$ cat src/rtl/mem_bus_pkg.sv
// mem_bus_pkg: shared encodings for the load/store bus controller.
// Size codes, FSM states, error codes and the alignment check.
package mem_bus_pkg;

    localparam logic [1:0] SZ_B = 2'b00;
    localparam logic [1:0] SZ_H = 2'b01;
    localparam logic [1:0] SZ_W = 2'b10;
    localparam logic [1:0] SZ_D = 2'b11;

    localparam logic [1:0] ERR_NONE     = 2'b00;
    localparam logic [1:0] ERR_MISALIGN = 2'b01;
    localparam logic [1:0] ERR_TIMEOUT  = 2'b10;

    typedef enum logic [1:0] {
        ST_IDLE = 2'b00,
        ST_BUSY = 2'b01,
        ST_RESP = 2'b10
    } state_t;

    // A double access on a 32-bit datapath has no legal
    // alignment, so it is folded into the misaligned trap.
    function automatic logic misaligned(
        input logic [1:0] sz,
        input logic [2:0] a,
        input int         xlen
    );
        logic bad;
        bad = 1'b0;
        case (sz)
            SZ_B:    bad = 1'b0;
            SZ_H:    bad = a[0];
            SZ_W:    bad = |a[1:0];
            default: bad = (xlen != 64) || (|a);
        endcase
        return bad;
    endfunction

endpackage

$ cat src/rtl/mem_bus_ctrl_if.sv
// mem_bus_ctrl_if: pipeline request/response and external bus signals.
// master = pipeline + memory side, slave = the controller.
interface mem_bus_ctrl_if #(
    parameter int XLEN   = 32,
    parameter int ADDR_W = 32
);
    logic              req_valid;
    logic              req_write;
    logic [1:0]        req_size;
    logic              req_signed;
    logic [ADDR_W-1:0] req_addr;
    logic [XLEN-1:0]   req_wdata;
    logic              stall;
    logic              resp_valid;
    logic [XLEN-1:0]   resp_rdata;
    logic              resp_err;
    logic [1:0]        resp_err_code;
    logic              mreq;
    logic              write;
    logic [1:0]        size;
    logic [ADDR_W-1:0] dad;
    logic [XLEN-1:0]   ddt_out;
    logic              ddt_oe;
    logic [XLEN-1:0]   ddt_in;
    logic              ackd_n;

    modport master (
        output req_valid, req_write, req_size, req_signed,
        output req_addr, req_wdata, ddt_in, ackd_n,
        input  stall, resp_valid, resp_rdata, resp_err,
        input  resp_err_code, mreq, write, size, dad,
        input  ddt_out, ddt_oe
    );

    modport slave (
        input  req_valid, req_write, req_size, req_signed,
        input  req_addr, req_wdata, ddt_in, ackd_n,
        output stall, resp_valid, resp_rdata, resp_err,
        output resp_err_code, mreq, write, size, dad,
        output ddt_out, ddt_oe
    );
endinterface

$ cat src/rtl/mem_lane_align.sv
// mem_lane_align: little-endian byte-lane placement (combinational).
// i_load=0 replicates store data; i_load=1 extracts and extends.
module mem_lane_align
    import mem_bus_pkg::*;
#(
    parameter int XLEN = 32
) (
    input  logic                      i_load,
    input  logic [1:0]                i_size,
    input  logic [$clog2(XLEN/8)-1:0] i_lane,
    input  logic                      i_signed,
    input  logic [XLEN-1:0]           i_data,
    output logic [XLEN-1:0]           o_data
);
    localparam logic [XLEN-1:0] M_B = XLEN'(8'hFF);
    localparam logic [XLEN-1:0] M_H = XLEN'(16'hFFFF);
    localparam logic [XLEN-1:0] M_W = XLEN'(32'hFFFF_FFFF);

    logic [XLEN-1:0] w_shift;
    logic [XLEN-1:0] w_mask;
    logic [XLEN-1:0] w_rep;
    logic [XLEN-1:0] w_ext;
    logic            w_sbit;

    assign w_shift = i_data >> {i_lane, 3'b000};

    always_comb begin
        w_rep  = i_data;
        w_mask = '1;
        w_sbit = 1'b0;
        case (i_size)
            SZ_B: begin
                w_rep  = {(XLEN/8){i_data[7:0]}};
                w_mask = M_B;
                w_sbit = w_shift[7];
            end
            SZ_H: begin
                w_rep  = {(XLEN/16){i_data[15:0]}};
                w_mask = M_H;
                w_sbit = w_shift[15];
            end
            SZ_W: begin
                w_rep  = {(XLEN/32){i_data[31:0]}};
                w_mask = M_W;
                w_sbit = w_shift[31];
            end
            default: ;
        endcase
        // Bits above the datum are filled with the sign bit
        // or zero; a full-width access has an all-ones mask.
        w_ext = (w_shift & w_mask)
              | ((i_signed && w_sbit) ? ~w_mask : '0);
        o_data = i_load ? w_ext : w_rep;
    end
endmodule

$ cat src/rtl/mem_bus_ctrl.sv
// mem_bus_ctrl: load/store bus controller with wait states and traps.
// Ports: clk, rst (sync, active high), bus (mem_bus_ctrl_if.slave).
// Optional: MEM_BUS_TIMEOUT_EN adds a BUSY timeout (code 10).
module mem_bus_ctrl
    import mem_bus_pkg::*;
#(
    parameter int XLEN           = 32,
    parameter int ADDR_W         = 32,
    parameter int TIMEOUT_CYCLES = 255
) (
    input logic           clk,
    input logic           rst,
    mem_bus_ctrl_if.slave bus
);
    localparam int LANE_W = $clog2(XLEN/8);

    if (!(XLEN == 32 || XLEN == 64) || TIMEOUT_CYCLES < 1)
    begin : g_bad_param
        $error("mem_bus_ctrl: illegal XLEN or TIMEOUT_CYCLES");
    end

    state_t            r_state;
    state_t            w_next;
    logic [ADDR_W-1:0] r_addr;
    logic [1:0]        r_size;
    logic              r_write;
    logic              r_signed;
    logic [XLEN-1:0]   r_wdata;
    logic [XLEN-1:0]   r_rdata;
    logic              r_err;
    logic [1:0]        r_code;
    logic              w_misalign;
    logic              w_ack;
    logic              w_expire;
    logic [XLEN-1:0]   w_st_lane;
    logic [XLEN-1:0]   w_ld_ext;

    assign w_misalign = misaligned(bus.req_size,
                                   bus.req_addr[2:0], XLEN);
    assign w_ack = (r_state == ST_BUSY) && !bus.ackd_n;

`ifdef MEM_BUS_TIMEOUT_EN
    localparam int CNT_W = $clog2(TIMEOUT_CYCLES + 1);
    logic [CNT_W-1:0] r_cnt;

    // Held at zero outside BUSY, so it restarts on each entry.
    always_ff @(posedge clk) begin
        if (rst || r_state != ST_BUSY) r_cnt <= '0;
        else                           r_cnt <= r_cnt + 1'b1;
    end

    assign w_expire = (r_state == ST_BUSY)
                   && (r_cnt == CNT_W'(TIMEOUT_CYCLES - 1));
`else
    assign w_expire = 1'b0;
`endif

    mem_lane_align #(.XLEN(XLEN)) u_wr_align (
        .i_load   (1'b0),
        .i_size   (bus.req_size),
        .i_lane   (bus.req_addr[LANE_W-1:0]),
        .i_signed (1'b0),
        .i_data   (bus.req_wdata),
        .o_data   (w_st_lane)
    );

    mem_lane_align #(.XLEN(XLEN)) u_rd_align (
        .i_load   (1'b1),
        .i_size   (r_size),
        .i_lane   (r_addr[LANE_W-1:0]),
        .i_signed (r_signed),
        .i_data   (bus.ddt_in),
        .o_data   (w_ld_ext)
    );

    always_ff @(posedge clk) begin
        if (rst) r_state <= ST_IDLE;
        else     r_state <= w_next;
    end

    always_comb begin
        w_next = r_state;
        unique case (r_state)
            ST_IDLE: begin
                if (bus.req_valid)
                    w_next = w_misalign ? ST_RESP : ST_BUSY;
            end
            // An acknowledge coinciding with expiry still
            // completes normally; the datapath checks w_ack first.
            ST_BUSY: if (w_ack || w_expire) w_next = ST_RESP;
            ST_RESP: w_next = ST_IDLE;
            default: w_next = ST_IDLE;
        endcase
    end

    always_ff @(posedge clk) begin
        if (rst) begin
            r_addr   <= '0;
            r_size   <= '0;
            r_write  <= 1'b0;
            r_signed <= 1'b0;
            r_wdata  <= '0;
            r_rdata  <= '0;
            r_err    <= 1'b0;
            r_code   <= ERR_NONE;
        end else begin
            unique case (r_state)
                ST_IDLE: begin
                    if (bus.req_valid) begin
                        r_rdata <= '0;
                        if (w_misalign) begin
                            r_err  <= 1'b1;
                            r_code <= ERR_MISALIGN;
                        end else begin
                            r_err    <= 1'b0;
                            r_code   <= ERR_NONE;
                            r_addr   <= bus.req_addr;
                            r_size   <= bus.req_size;
                            r_write  <= bus.req_write;
                            r_signed <= bus.req_signed;
                            r_wdata  <= w_st_lane;
                        end
                    end
                end
                ST_BUSY: begin
                    if (w_ack) begin
                        if (!r_write) r_rdata <= w_ld_ext;
                    end else if (w_expire) begin
                        r_err  <= 1'b1;
                        r_code <= ERR_TIMEOUT;
                    end
                end
                default: ;
            endcase
        end
    end

    assign bus.stall = bus.req_valid && (r_state != ST_RESP);
    assign bus.mreq  = (r_state == ST_BUSY);
    assign bus.write  = bus.mreq && r_write;
    assign bus.ddt_oe = bus.mreq && r_write;
    assign bus.size    = r_size;
    assign bus.dad     = r_addr;
    assign bus.ddt_out = r_wdata;
    assign bus.resp_valid    = (r_state == ST_RESP);
    assign bus.resp_rdata    = r_rdata;
    assign bus.resp_err      = r_err;
    assign bus.resp_err_code = r_code;
endmodule

$ cat src/flat_wrapper.sv
// flat-port wrapper written by rule: the top's interface ports become plain ports
module mem_bus_ctrl_flat import mem_bus_pkg::*;
#(
    parameter int XLEN           = 32,
    parameter int ADDR_W         = 32,
    parameter int TIMEOUT_CYCLES = 255
)
  (clk, rst, bus_req_valid, bus_req_write, bus_req_size, bus_req_signed, bus_req_addr, bus_req_wdata, bus_ddt_in, bus_ackd_n, bus_stall, bus_resp_valid, bus_resp_rdata, bus_resp_err, bus_resp_err_code, bus_mreq, bus_write, bus_size, bus_dad, bus_ddt_out, bus_ddt_oe);
  mem_bus_ctrl_if #(.XLEN(XLEN), .ADDR_W(ADDR_W)) bus_i ();
  input logic clk;
  input logic rst;
  input wire logic [$bits(bus_i.req_valid)-1:0] bus_req_valid;
  input wire logic [$bits(bus_i.req_write)-1:0] bus_req_write;
  input wire logic [$bits(bus_i.req_size)-1:0] bus_req_size;
  input wire logic [$bits(bus_i.req_signed)-1:0] bus_req_signed;
  input wire logic [$bits(bus_i.req_addr)-1:0] bus_req_addr;
  input wire logic [$bits(bus_i.req_wdata)-1:0] bus_req_wdata;
  input wire logic [$bits(bus_i.ddt_in)-1:0] bus_ddt_in;
  input wire logic [$bits(bus_i.ackd_n)-1:0] bus_ackd_n;
  output wire logic [$bits(bus_i.stall)-1:0] bus_stall;
  output wire logic [$bits(bus_i.resp_valid)-1:0] bus_resp_valid;
  output wire logic [$bits(bus_i.resp_rdata)-1:0] bus_resp_rdata;
  output wire logic [$bits(bus_i.resp_err)-1:0] bus_resp_err;
  output wire logic [$bits(bus_i.resp_err_code)-1:0] bus_resp_err_code;
  output wire logic [$bits(bus_i.mreq)-1:0] bus_mreq;
  output wire logic [$bits(bus_i.write)-1:0] bus_write;
  output wire logic [$bits(bus_i.size)-1:0] bus_size;
  output wire logic [$bits(bus_i.dad)-1:0] bus_dad;
  output wire logic [$bits(bus_i.ddt_out)-1:0] bus_ddt_out;
  output wire logic [$bits(bus_i.ddt_oe)-1:0] bus_ddt_oe;
  assign bus_i.req_valid = bus_req_valid;
  assign bus_i.req_write = bus_req_write;
  assign bus_i.req_size = bus_req_size;
  assign bus_i.req_signed = bus_req_signed;
  assign bus_i.req_addr = bus_req_addr;
  assign bus_i.req_wdata = bus_req_wdata;
  assign bus_i.ddt_in = bus_ddt_in;
  assign bus_i.ackd_n = bus_ackd_n;
  assign bus_stall = bus_i.stall;
  assign bus_resp_valid = bus_i.resp_valid;
  assign bus_resp_rdata = bus_i.resp_rdata;
  assign bus_resp_err = bus_i.resp_err;
  assign bus_resp_err_code = bus_i.resp_err_code;
  assign bus_mreq = bus_i.mreq;
  assign bus_write = bus_i.write;
  assign bus_size = bus_i.size;
  assign bus_dad = bus_i.dad;
  assign bus_ddt_out = bus_i.ddt_out;
  assign bus_ddt_oe = bus_i.ddt_oe;
  mem_bus_ctrl #(.XLEN(XLEN), .ADDR_W(ADDR_W), .TIMEOUT_CYCLES(TIMEOUT_CYCLES)) u_core (.clk(clk), .rst(rst), .bus(bus_i));
endmodule
$ cat config.mk
export PLATFORM = ihp-sg13g2
export DESIGN_NAME = mem_bus_ctrl_flat
export DESIGN_NICKNAME = d
export VERILOG_FILES = /design/src/rtl/mem_bus_pkg.sv /design/src/rtl/mem_bus_ctrl_if.sv /design/src/rtl/mem_lane_align.sv /design/src/rtl/mem_bus_ctrl.sv /design/src/flat_wrapper.sv
export SDC_FILE = /design/constraint.sdc
export NUM_CORES = 1
export LEC_CHECK = 0
export BUFFER_PORTS_ARGS = -buffer_cell sg13g2_buf_2
export CAP_MARGIN = 20
export CORE_UTILIZATION = 40
export CTS_CLUSTER_DIAMETER = 200
export CTS_CLUSTER_SIZE = 7
export DETAILED_ROUTE_END_ITERATION = 8
export PLACE_DENSITY_LB_ADDON = 0.05
export REMOVE_ABC_BUFFERS = 1
export SLEW_MARGIN = 0
export SYNTH_ARGS = -nofsm -noshare
export SYNTH_HDL_FRONTEND = slang
export SYNTH_SLANG_ARGS = --single-unit
$ cat constraint.sdc
create_clock -name clk -period 2.8 [get_ports clk]
set_input_delay 0.56 -clock clk [delete_from_list [all_inputs] [get_ports clk]]
set_output_delay 0.56 -clock clk [all_outputs]
set_load 0.1 [all_outputs]
==> results.py, run 1 <==
metrics = {
    "synthesis": {
        "synth_cells": 593,
        "syn_area_per_cell_um2": 16.6,
        "yosys.area.top_type": "dfrbpq_1",
        "ys_top_cells_by_count": "nand2_1, dfrbpq_1, a21oi_1, nor2_1, mux2_1",
        "synthDistinctLibCells": 29,
        "synth.most_common_cell": "nand2_1",
        "yosys_warnings": 1,
        "synth.cell_area_mm2": 0.00982,
        "synth_top_area_share_pct": 51.4,
        "synth_seq_cells": 103,
        "synth_seq_area_share_pct": 51.4,
        "synth_area_leaders": "dfrbpq_1, nand2_1, mux2_1",
        "synth_flop_cell": "dfrbpq_1",
    },
    "sta": {
        "slew_headroom_pct": 78.1,
        "fmax_ghz": 0.561,
        "setup_violations": 0,
        "hold_viol_final": 0,
        "holdWs_ns": 0.296,
        "drv_fanout": 1,
        "drv_slew": 0,
        "period_needed_ns": 1.78,
        "worstMarginPinSlew_ns": 0.549,
        "final.setup.tns_ns": 0,
        "rsz0062_at_grt": "no",
        "min_period_over_period_pct": 63.6,
        "fin_skew_ns": 0.00298,
    },
    "grt": {
        "grt-ovfl-total": 0,
        "grt_pass1_vias": 5326,
        "grt.total_usage_pct": 8.73,
        "grt_pass1_wl_mm": 36.5,
        "antenna_found_initial": 0,
        "grt_max_degree": 17,
    },
    "worst_setup_path": {
        "cpMaxStageDelayCell": "dfrbpq_1",
        "cp_data_required_time_ns": 2.24,
        "max_stage_delay_ns": 0.24,
        "cp_cell_sequence": "inv_1, nor2_1, and2_1, buf_2",
        "crit_type": "flip-flop to output pin",
        "start_kind": "flip-flop",
        "crit_fanout": 8,
        "critPathArrivalTime_ns": 1.22,
        "path_buf_inv": 2,
        "critPathCaptureType": "output pin",
        "critPathLaunch": "u_core.r_state[0]",
        "critPathTopFamily": "buffers and inverters",
        "rr_startpoint": "u_core.bus.dad[1]",
    },
    "pwr": {
        "cellPowerDensity_mw_per_mm2": 303,
        "internal-power_mw": 3.09,
        "ir_worst_vdd_uv": 5250,
        "clock_power_share_pct": 33.0,
        "p_sw_share_pct": 21.9,
        "pwr-share-seq_pct": 52.9,
        "power.switching_uw": 865,
        "leakage_nw": 757,
        "p_comb_share_pct": 14.1,
    },
    "routing": {
        "dr.first_iter.drc_count": 238,
        "routed_wl_mm": 24.1,
        "postRouteAntennaNets": 0,
        "routedWlPerCell_um": 25.9,
        "first_pass_iters": 4,
        "routed_via_density": 5.29,
        "drc": 0,
        "routed-via-count": 4939,
    },
    "place": {
        "hpwlAfterDp_mm": 20.3,
        "placed_cells": 908,
        "place_congestion": 0.577,
        "numPortBuffers": 208,
    },
    "floorplan": {
        "dieArea_mm2": 0.0367,
        "num_tap_cells": 0,
        "rows": 41,
        "start_util_pct": 40.6,
        "fp.dieH_um": 192,
        "die_x_um": 192,
        "coreArea_mm2": 0.0242,
        "boundaryPins": 210,
    },
    "layout": {
        "fill_cells": 1423,
        "drive_gt1_share_pct": 24.6,
        "nets": 1031,
        "seq_area_mm2": 0.00505,
        "multi_input_area_mm2": 0.00410,
        "num_antenna_cells": 0,
        "syn_to_final_growth_pct": 33.0,
        "final_cells": 934,
    },
    "job": {
        "maxCapViolCount": 0,
    },
    "min_path": {
        "min_from": "u_core.bus.dad[6]",
        "hold_class": "flip-flop to flip-flop",
    },
    "clock_tree": {
        "htree_levels": 4,
        "cts_hold_repair.buffers": 0,
        "numClockSinks": 103,
        "cts_resized": 0,
        "postCtsSetupBuffers": 0,
        "cts_root_buffer": "buf_8",
        "cts_tree": "built",
        "clockBufferDepth": 2,
        "numCtsBuffers": 17,
        "clk_pin_slew_worst_paths_ns": 0.03,
        "clk_latency_ns": 0.30,
    },
    "outcome": {
        "status": "finished, violations left",
        "violations": "fanout limit",
    },
}
-- placed cells by master, fill, tap and decap left out --
master / instances
nand2b_2: 2
dfrbpq_1: 103
nand2_1: 131
nand4_1: 1
inv_1: 14
a21o_1: 1
tiehi: 103
buf_16: 16
tielo: 1
a22oi_1: 32
a21oi_1: 73
nand2b_1: 3
o21ai_1: 26
buf_2: 208
buf_8: 1
or2_1: 1
nor3_1: 21
or4_1: 8
mux2_1: 40
nand3_1: 2
buf_1: 60
nor2_1: 60
mux4_1: 1
and3_1: 1
and2_1: 1
nor2b_1: 12
nor2_2: 3
a221oi_1: 9
-- layout make-up --
| cell class | instances | area share [%] |
|---|---|---|
| clock inverters | 9 | 0.375 |
| multi-input cells | 428 | 31.4 |
| clock buffers | 17 | 5.74 |
| tie cells | 104 | 5.78 |
| flip-flops and latches | 103 | 38.7 |
| inverters | 5 | 0.209 |
| repair buffers | 268 | 17.8 |
-- path summary, 6_finish.rpt --
kind	end	slack, ns	cells past startpoint
worst max register to register	u_core.bus.resp_rdata[20]	1.23	7
worst max-delay path	bus_write	1.02	4
worst min-delay path	u_core.bus.dad[6]	0.30	2
worst min register to register	u_core.bus.dad[6]	0.30	2
-- power groups by stage --
stage	clock (mW)	combinational, mW	sequential (mW)
6_report	1.30	0.558	2.10
5_1_grt	1.39	0.599	2.10
4_1_cts	1.33	0.561	2.10
3_5_place_dp	0	0.560	2.12
3_3_place_gp	0	0.555	2.11
2_1_floorplan	0	0.177	2.31
-- flip-flops by register name (all words and copies together) (netlist names) --
signal                    count
u_core.bus.ddt_out           32
u_core.bus.size               2
u_core.r_state                2
u_core.r_signed               1
u_core.bus.resp_err_code      1
u_core.bus.dad               32
u_core.bus.resp_rdata        32
u_core.r_write                1
-- kinds of logic (layout without fill, tap and decap cells) --
group	count (synthesis)	in the layout	synth area share, %
buffers and inverters	60	299	6.65
AO/OA/AOI/OAI	141	141	14.1
other	2	104	0.148
multiplexers	41	41	7.78
AND/OR/NAND/NOR	246	246	19.9
flip-flops	103	103	51.4
-- tightest hold or removal path: stages, from the launching register on --
cell and delay (ns):
dfrbpq_1 0.17, nand2_1 0.03, a21oi_1 0.05
-- routing by layer --
metal   vias to the layer above  track usage [%]  routed length (µm)
Metal1                     2684                -                   -
Metal2                     2205             21.2               12900
Metal3                       50             14.4               11000
Metal4                        0                0                 293
Metal5                        -                0                   0
-- per-stage QoR --
step / setup WS (ns) / cell area (µm²) / util (%) / total power, mW
3_3_place_gp: 0.929 / 12300 / 50.7 / 2.67
4_1_cts: 0.989 / 13100 / 54.0 / 3.99
5_1_grt: 0.860 / 13100 / 54.0 / 4.09
3_5_place_dp: 0.841 / 12300 / 50.7 / 2.67
6_report: 1.02 / 13100 / 54.0 / 3.96
2_1_floorplan: 0.371 / 9930 / - / 2.49
No activity file was read; power rests on OpenSTA's default activity.
==> inputs of run 2 (changes only) <==
- clock period: 2.8 -> 1.5 ns (I/O delays scaled with it)
==> run 2 against run 1 <==
  * The flow still finishes with violations (fanout limit)
  * Count of clock-buffer cells in the layout did not move
  * Utilization rose by 0.69 points
  * Clock skew rose by 0.0014 ns
  * Clock power rose by 87%
  * Die area did not move
  * Global-route usage barely moved
  * Cell count rose by 1.3%
  * Non-clock buffer count rose by 12
  * Setup slack got worse by 0.93 ns
  * First-iteration DRC count rose by 8.8%
  * Critical path depth did not move
  * Highest routed layer unchanged
==> results.py, run 2 (synthesized netlist as in run 1, its figures left out) <==
metrics = {
    "clock_tree": {
        "clk_latency_ns": 0.30,
        "cts_tree": "built",
        "htree_levels": 4,
        "cts_hold_repair.buffers": 0,
        "clockBufferDepth": 2,
        "clk_pin_slew_worst_paths_ns": 0.03,
        "numClockSinks": 103,
        "postCtsSetupBuffers": 0,
        "cts_root_buffer": "buf_8",
        "numCtsBuffers": 17,
        "cts_resized": 0,
    },
    "routing": {
        "drc": 0,
        "first_pass_iters": 4,
        "postRouteAntennaNets": 0,
        "routed_wl_mm": 24.3,
        "routedWlPerCell_um": 25.7,
        "routed_via_density": 5.36,
        "dr.first_iter.drc_count": 259,
        "routed-via-count": 5072,
    },
    "pwr": {
        "cellPowerDensity_mw_per_mm2": 561,
        "leakage_nw": 748,
        "finalPower_mw": 7.41,
        "ir_worst_vdd_uv": 8420,
    },
    "layout": {
        "syn_to_final_growth_pct": 34.7,
        "final_cells": 946,
        "num_antenna_cells": 0,
        "layout_commonest_cell": "buf_2",
        "drive_gt1_share_pct": 25.3,
        "nets": 1043,
        "fill_cells": 1419,
        "final_util_pct": 54.7,
        "final_cell_mix": "buf_2, nand2_1, dfrbpq_1, tiehi, a21oi_1",
    },
    "grt": {
        "antenna_found_initial": 0,
        "grt_pass1_vias": 5455,
        "grt.total_usage_pct": 8.76,
        "grt_max_degree": 17,
        "grt-ovfl-total": 0,
        "grt_pass1_wl_mm": 36.7,
    },
    "worst_setup_path": {
        "critPathArrivalTime_ns": 1.11,
        "critPathCaptureType": "output pin",
        "start_kind": "flip-flop",
        "crit_type": "flip-flop to output pin",
        "max_stage_delay_ns": 0.24,
        "rr_startpoint": "u_core.r_state[0]",
        "cp_data_required_time_ns": 1.20,
        "crit_fanout": 7,
        "critPathTopFamily": "buffers and inverters",
        "path_buf_inv": 2,
        "cpMaxStageDelayCell": "dfrbpq_1",
        "cp_cell_sequence": "inv_1, nor2_1, and2_1, buf_2",
        "critPathLaunch": "u_core.r_state[0]",
    },
    "sta": {
        "worstMarginPinSlew_ns": 0.350,
        "drv_slew": 0,
        "drv_fanout": 1,
        "period_needed_ns": 1.41,
        "rsz0062_at_grt": "no",
        "slew_headroom_pct": 86.0,
        "setup_violations": 0,
        "fmax_ghz": 0.708,
        "min_period_over_period_pct": 94.2,
        "fin_skew_ns": 0.00442,
        "hold_viol_final": 0,
    },
    "place": {
        "hpwlAfterDp_mm": 20.0,
        "placed_cells": 920,
        "place_congestion": 0.578,
        "numPortBuffers": 208,
    },
    "floorplan": {
        "boundaryPins": 210,
        "die_x_um": 192,
        "dieArea_mm2": 0.0367,
        "rows": 41,
        "coreArea_mm2": 0.0242,
        "start_util_pct": 40.6,
        "fp.dieH_um": 192,
        "num_tap_cells": 0,
    },
    "min_path": {
        "hold_class": "primary input to flip-flop",
        "min_from": "bus_req_addr[14]",
    },
    "job": {
        "maxCapViolCount": 0,
    },
    "outcome": {
        "status": "finished, violations left",
        "violations": "fanout limit",
    },
}
run 2: changes by cell type in the layout (fill, tap and decap cells not counted):
cell / before / now
buf_1: 60 / 63
buf_2: 208 / 212
buf_4: 0 / 1
buf_8: 1 / 5
run 2: where the power goes:
part           total [mW]  internal, mW  switching (mW)
combinational        1.07         0.315           0.753
clock                2.43          1.61           0.816
sequential           3.91          3.86          0.0477
total                7.41          5.79            1.62
run 2: worst paths after layout:
kind	end	slack, ns	cells after the start
hold / removal	u_core.bus.dad[14]	0.17	3
setup / recovery	bus_write	0.09	4
setup reg to reg	u_core.bus.resp_rdata[0]	0.16	6
hold reg to reg	u_core.bus.dad[4]	0.29	2
run 2: layout make-up:
class | count | area (µm²) | area share (%)
Sequential cell | 103 | 5050 | 38.2
Tie cell | 104 | 755 | 5.71
Timing Repair Buffer | 280 | 2490 | 18.8
Clock buffer | 17 | 749 | 5.67
Clock inverter | 9 | 49.0 | 0.371
Inverter | 5 | 27.2 | 0.206
Multi-Input combinational cell | 428 | 4100 | 31.0
run 2: stage by stage:
step                      area, µm²  hold slack (ns)  TNS [ns]  worst slack [ns]
after detailed placement      12400            0.289         0            0.0599
after global placement        12400            0.286         0             0.110
after CTS                     13200            0.148         0            0.0715
final                         13200            0.169         0            0.0873
after global routing          13200            0.140         0           0.00224
after floorplan                9930            0.281    -52.76            -0.669
run 2: worst min-delay path, delay by kind of cell:
kind                   cells  cell delay [ns]
and+or+nand+nor            1             0.03
AOI/OAI and AO/OA          1             0.05
buffers and inverters      1             0.06
run 2: per-layer routing:
metal   wire, µm  track usage [%]
Metal2     12600             21.3
Metal3     11300             14.5
Metal4       369                0
Metal5         0                0
==> inputs of run 3 (changes only) <==
- RECOVER_POWER: default -> 100
==> run 3 against run 2 <==
  * The flow still finishes with violations (fanout limit)
  * Count of clock-buffer cells in the layout did not move
  * Critical path type unchanged
  * Global-route usage is the same
  * Wire length fell by 0.48%
  * Setup slack gained 0.0026 ns
  * Largest power group unchanged
  * Largest cell class unchanged
  * Sequential share of layout area rose by 0.58 points
  * Highest routed layer unchanged
==> results.py, run 3 (synthesized netlist as in run 1, its figures left out) <==
metrics = {
    "pwr": {
        "ir_worst_vdd_uv": 6220,
        "leakage_nw": 747,
        "finalPower_mw": 7.38,
        "cellPowerDensity_mw_per_mm2": 567,
    },
    "worst_setup_path": {
        "cp_data_required_time_ns": 1.20,
        "cp_cell_sequence": "inv_1, nor2_1, and2_1, buf_2",
        "critPathCaptureType": "output pin",
        "max_stage_delay_ns": 0.24,
        "cpMaxStageDelayCell": "dfrbpq_1",
        "rr_startpoint": "u_core.r_state[0]",
        "r2r_cells": 6,
        "critPathArrivalTime_ns": 1.11,
        "crit_fanout": 7,
        "start_kind": "flip-flop",
        "reg2reg_slack_ns": 0.16,
        "reg2reg_to": "u_core.bus.resp_rdata[0]",
        "crit_type": "flip-flop to output pin",
    },
    "layout": {
        "num_antenna_cells": 0,
        "final_cell_area_mm2": 0.0130,
        "final_cell_mix": "buf_1, nand2_1, buf_2",
        "drive_gt1_share_pct": 14.6,
        "layout_commonest_cell": "buf_1",
        "syn_to_final_growth_pct": 32.6,
        "fill_cells": 1460,
        "nets": 1043,
        "final_util_pct": 53.9,
        "seq_area_mm2": 0.00505,
        "multi_input_area_mm2": 0.00410,
    },
    "sta": {
        "period_needed_ns": 1.41,
        "setup_violations": 0,
        "drv_slew": 0,
        "hold_viol_final": 0,
        "min_period_over_period_pct": 94.0,
        "finalWorstSetupSlack_ns": 0.0899,
        "final.setup.tns_ns": 0,
        "slew_headroom_pct": 81.4,
        "drv_fanout": 1,
        "fmax_ghz": 0.709,
        "rsz0062_at_grt": "no",
        "worstMarginPinSlew_ns": 0.466,
        "fin_skew_ns": 0.00522,
    },
    "floorplan": {
        "rows": 41,
        "dieArea_mm2": 0.0367,
        "fp.dieH_um": 192,
        "die_x_um": 192,
        "coreArea_mm2": 0.0242,
        "num_tap_cells": 0,
        "start_util_pct": 40.6,
        "boundaryPins": 210,
    },
    "min_path": {
        "min_from": "bus_req_addr[23]",
        "holdPathStages": 3,
        "holdPathEnd": "u_core.bus.dad[23]",
        "hold_class": "primary input to flip-flop",
    },
    "clock_tree": {
        "htree_levels": 4,
        "cts_tree": "built",
        "cts_root_buffer": "buf_8",
        "clk_pin_slew_worst_paths_ns": 0.03,
        "numClockSinks": 103,
        "numCtsBuffers": 17,
        "cts_hold_repair.buffers": 0,
        "clockBufferDepth": 2,
        "postCtsSetupBuffers": 0,
        "cts_resized": 0,
        "clk_latency_ns": 0.30,
    },
    "routing": {
        "first_pass_iters": 4,
        "routed-via-count": 5073,
        "routed_wl_mm": 24.2,
        "postRouteAntennaNets": 0,
        "routedWlPerCell_um": 25.6,
        "routed_via_density": 5.36,
        "drc": 0,
        "dr.first_iter.drc_count": 239,
    },
    "grt": {
        "grt_max_degree": 17,
        "grt.total_usage_pct": 8.76,
        "grt-ovfl-total": 0,
        "antenna_found_initial": 0,
        "grt_pass1_vias": 5455,
        "grt_pass1_wl_mm": 36.7,
    },
    "place": {
        "hpwlAfterDp_mm": 20.0,
        "place_ws_ns": 0.0599,
        "place_congestion": 0.578,
        "numPortBuffers": 208,
        "post_dp_cell_area_mm2": 0.0124,
    },
    "job": {
        "maxCapViolCount": 0,
    },
    "outcome": {
        "violations": "fanout limit",
        "status": "finished, violations left",
    },
}
-- run 3: cell count changes in the layout (fill, tap and decap cells not counted) --
cell	delta
buf_1	+101
buf_2	-100
buf_8	-1
-- run 3: worst max-delay path by stage --
stage / start / endpoint / slack, ns / cells after the start
after detailed placement: bus_ackd_n / u_core.bus.resp_rdata[3] / 0.06 / 7
after CTS: u_core.r_state[0] / bus_write / 0.07 / 4
after global routing: u_core.r_state[0] / u_core.bus.ddt_out[17] / 0.002 / 7
after global placement: bus_ackd_n / u_core.bus.resp_rdata[0] / 0.11 / 7
after floorplan: bus_req_size[0] / u_core.bus.dad[0] / -0.67 / 5
final: u_core.r_state[0] / bus_write / 0.09 / 4
-- run 3: critical path, delay by kind of cell (launching register included) --
kind | cells | cell delay, ns
buf+inv | 2 | 0.29
simple gates | 2 | 0.28
flops | 1 | 0.24
-- run 3: cell type report --
| class | count | area share [%] |
|---|---|---|
| clock buffers | 17 | 5.75 |
| clock inverters | 9 | 0.376 |
| inverters | 5 | 0.209 |
| multi-input cells | 428 | 31.5 |
| flip-flops and latches | 103 | 38.7 |
| tie cells | 104 | 5.80 |
| repair buffers | 280 | 17.6 |
-- run 3: where the power goes --
group,switching [mW],internal (mW),total (mW)
clock,0.819,1.61,2.43
combinational,0.752,0.287,1.04
sequential,0.0462,3.86,3.91
total,1.62,5.77,7.38
-- run 3: per-stage QoR --
stage	instances	hold slack (ns)
finish	946	0.170
global route	946	0.140
CTS	946	0.148
detailed placement	920	0.289
global placement	920	0.286
floorplan	640	0.281
-- run 3: per-layer routing --
| layer | vias up | track usage (%) | part of all wire (%) | wire, µm |
|---|---|---|---|---|
| Metal1 | 2704 | - | - | - |
| Metal2 | 2288 | 21.3 | 51 | 12400 |
| Metal3 | 81 | 14.5 | 47 | 11300 |
| Metal4 | 0 | 0 | 2.1 | 498 |
| Metal5 | - | 0 | 0 | 0 |
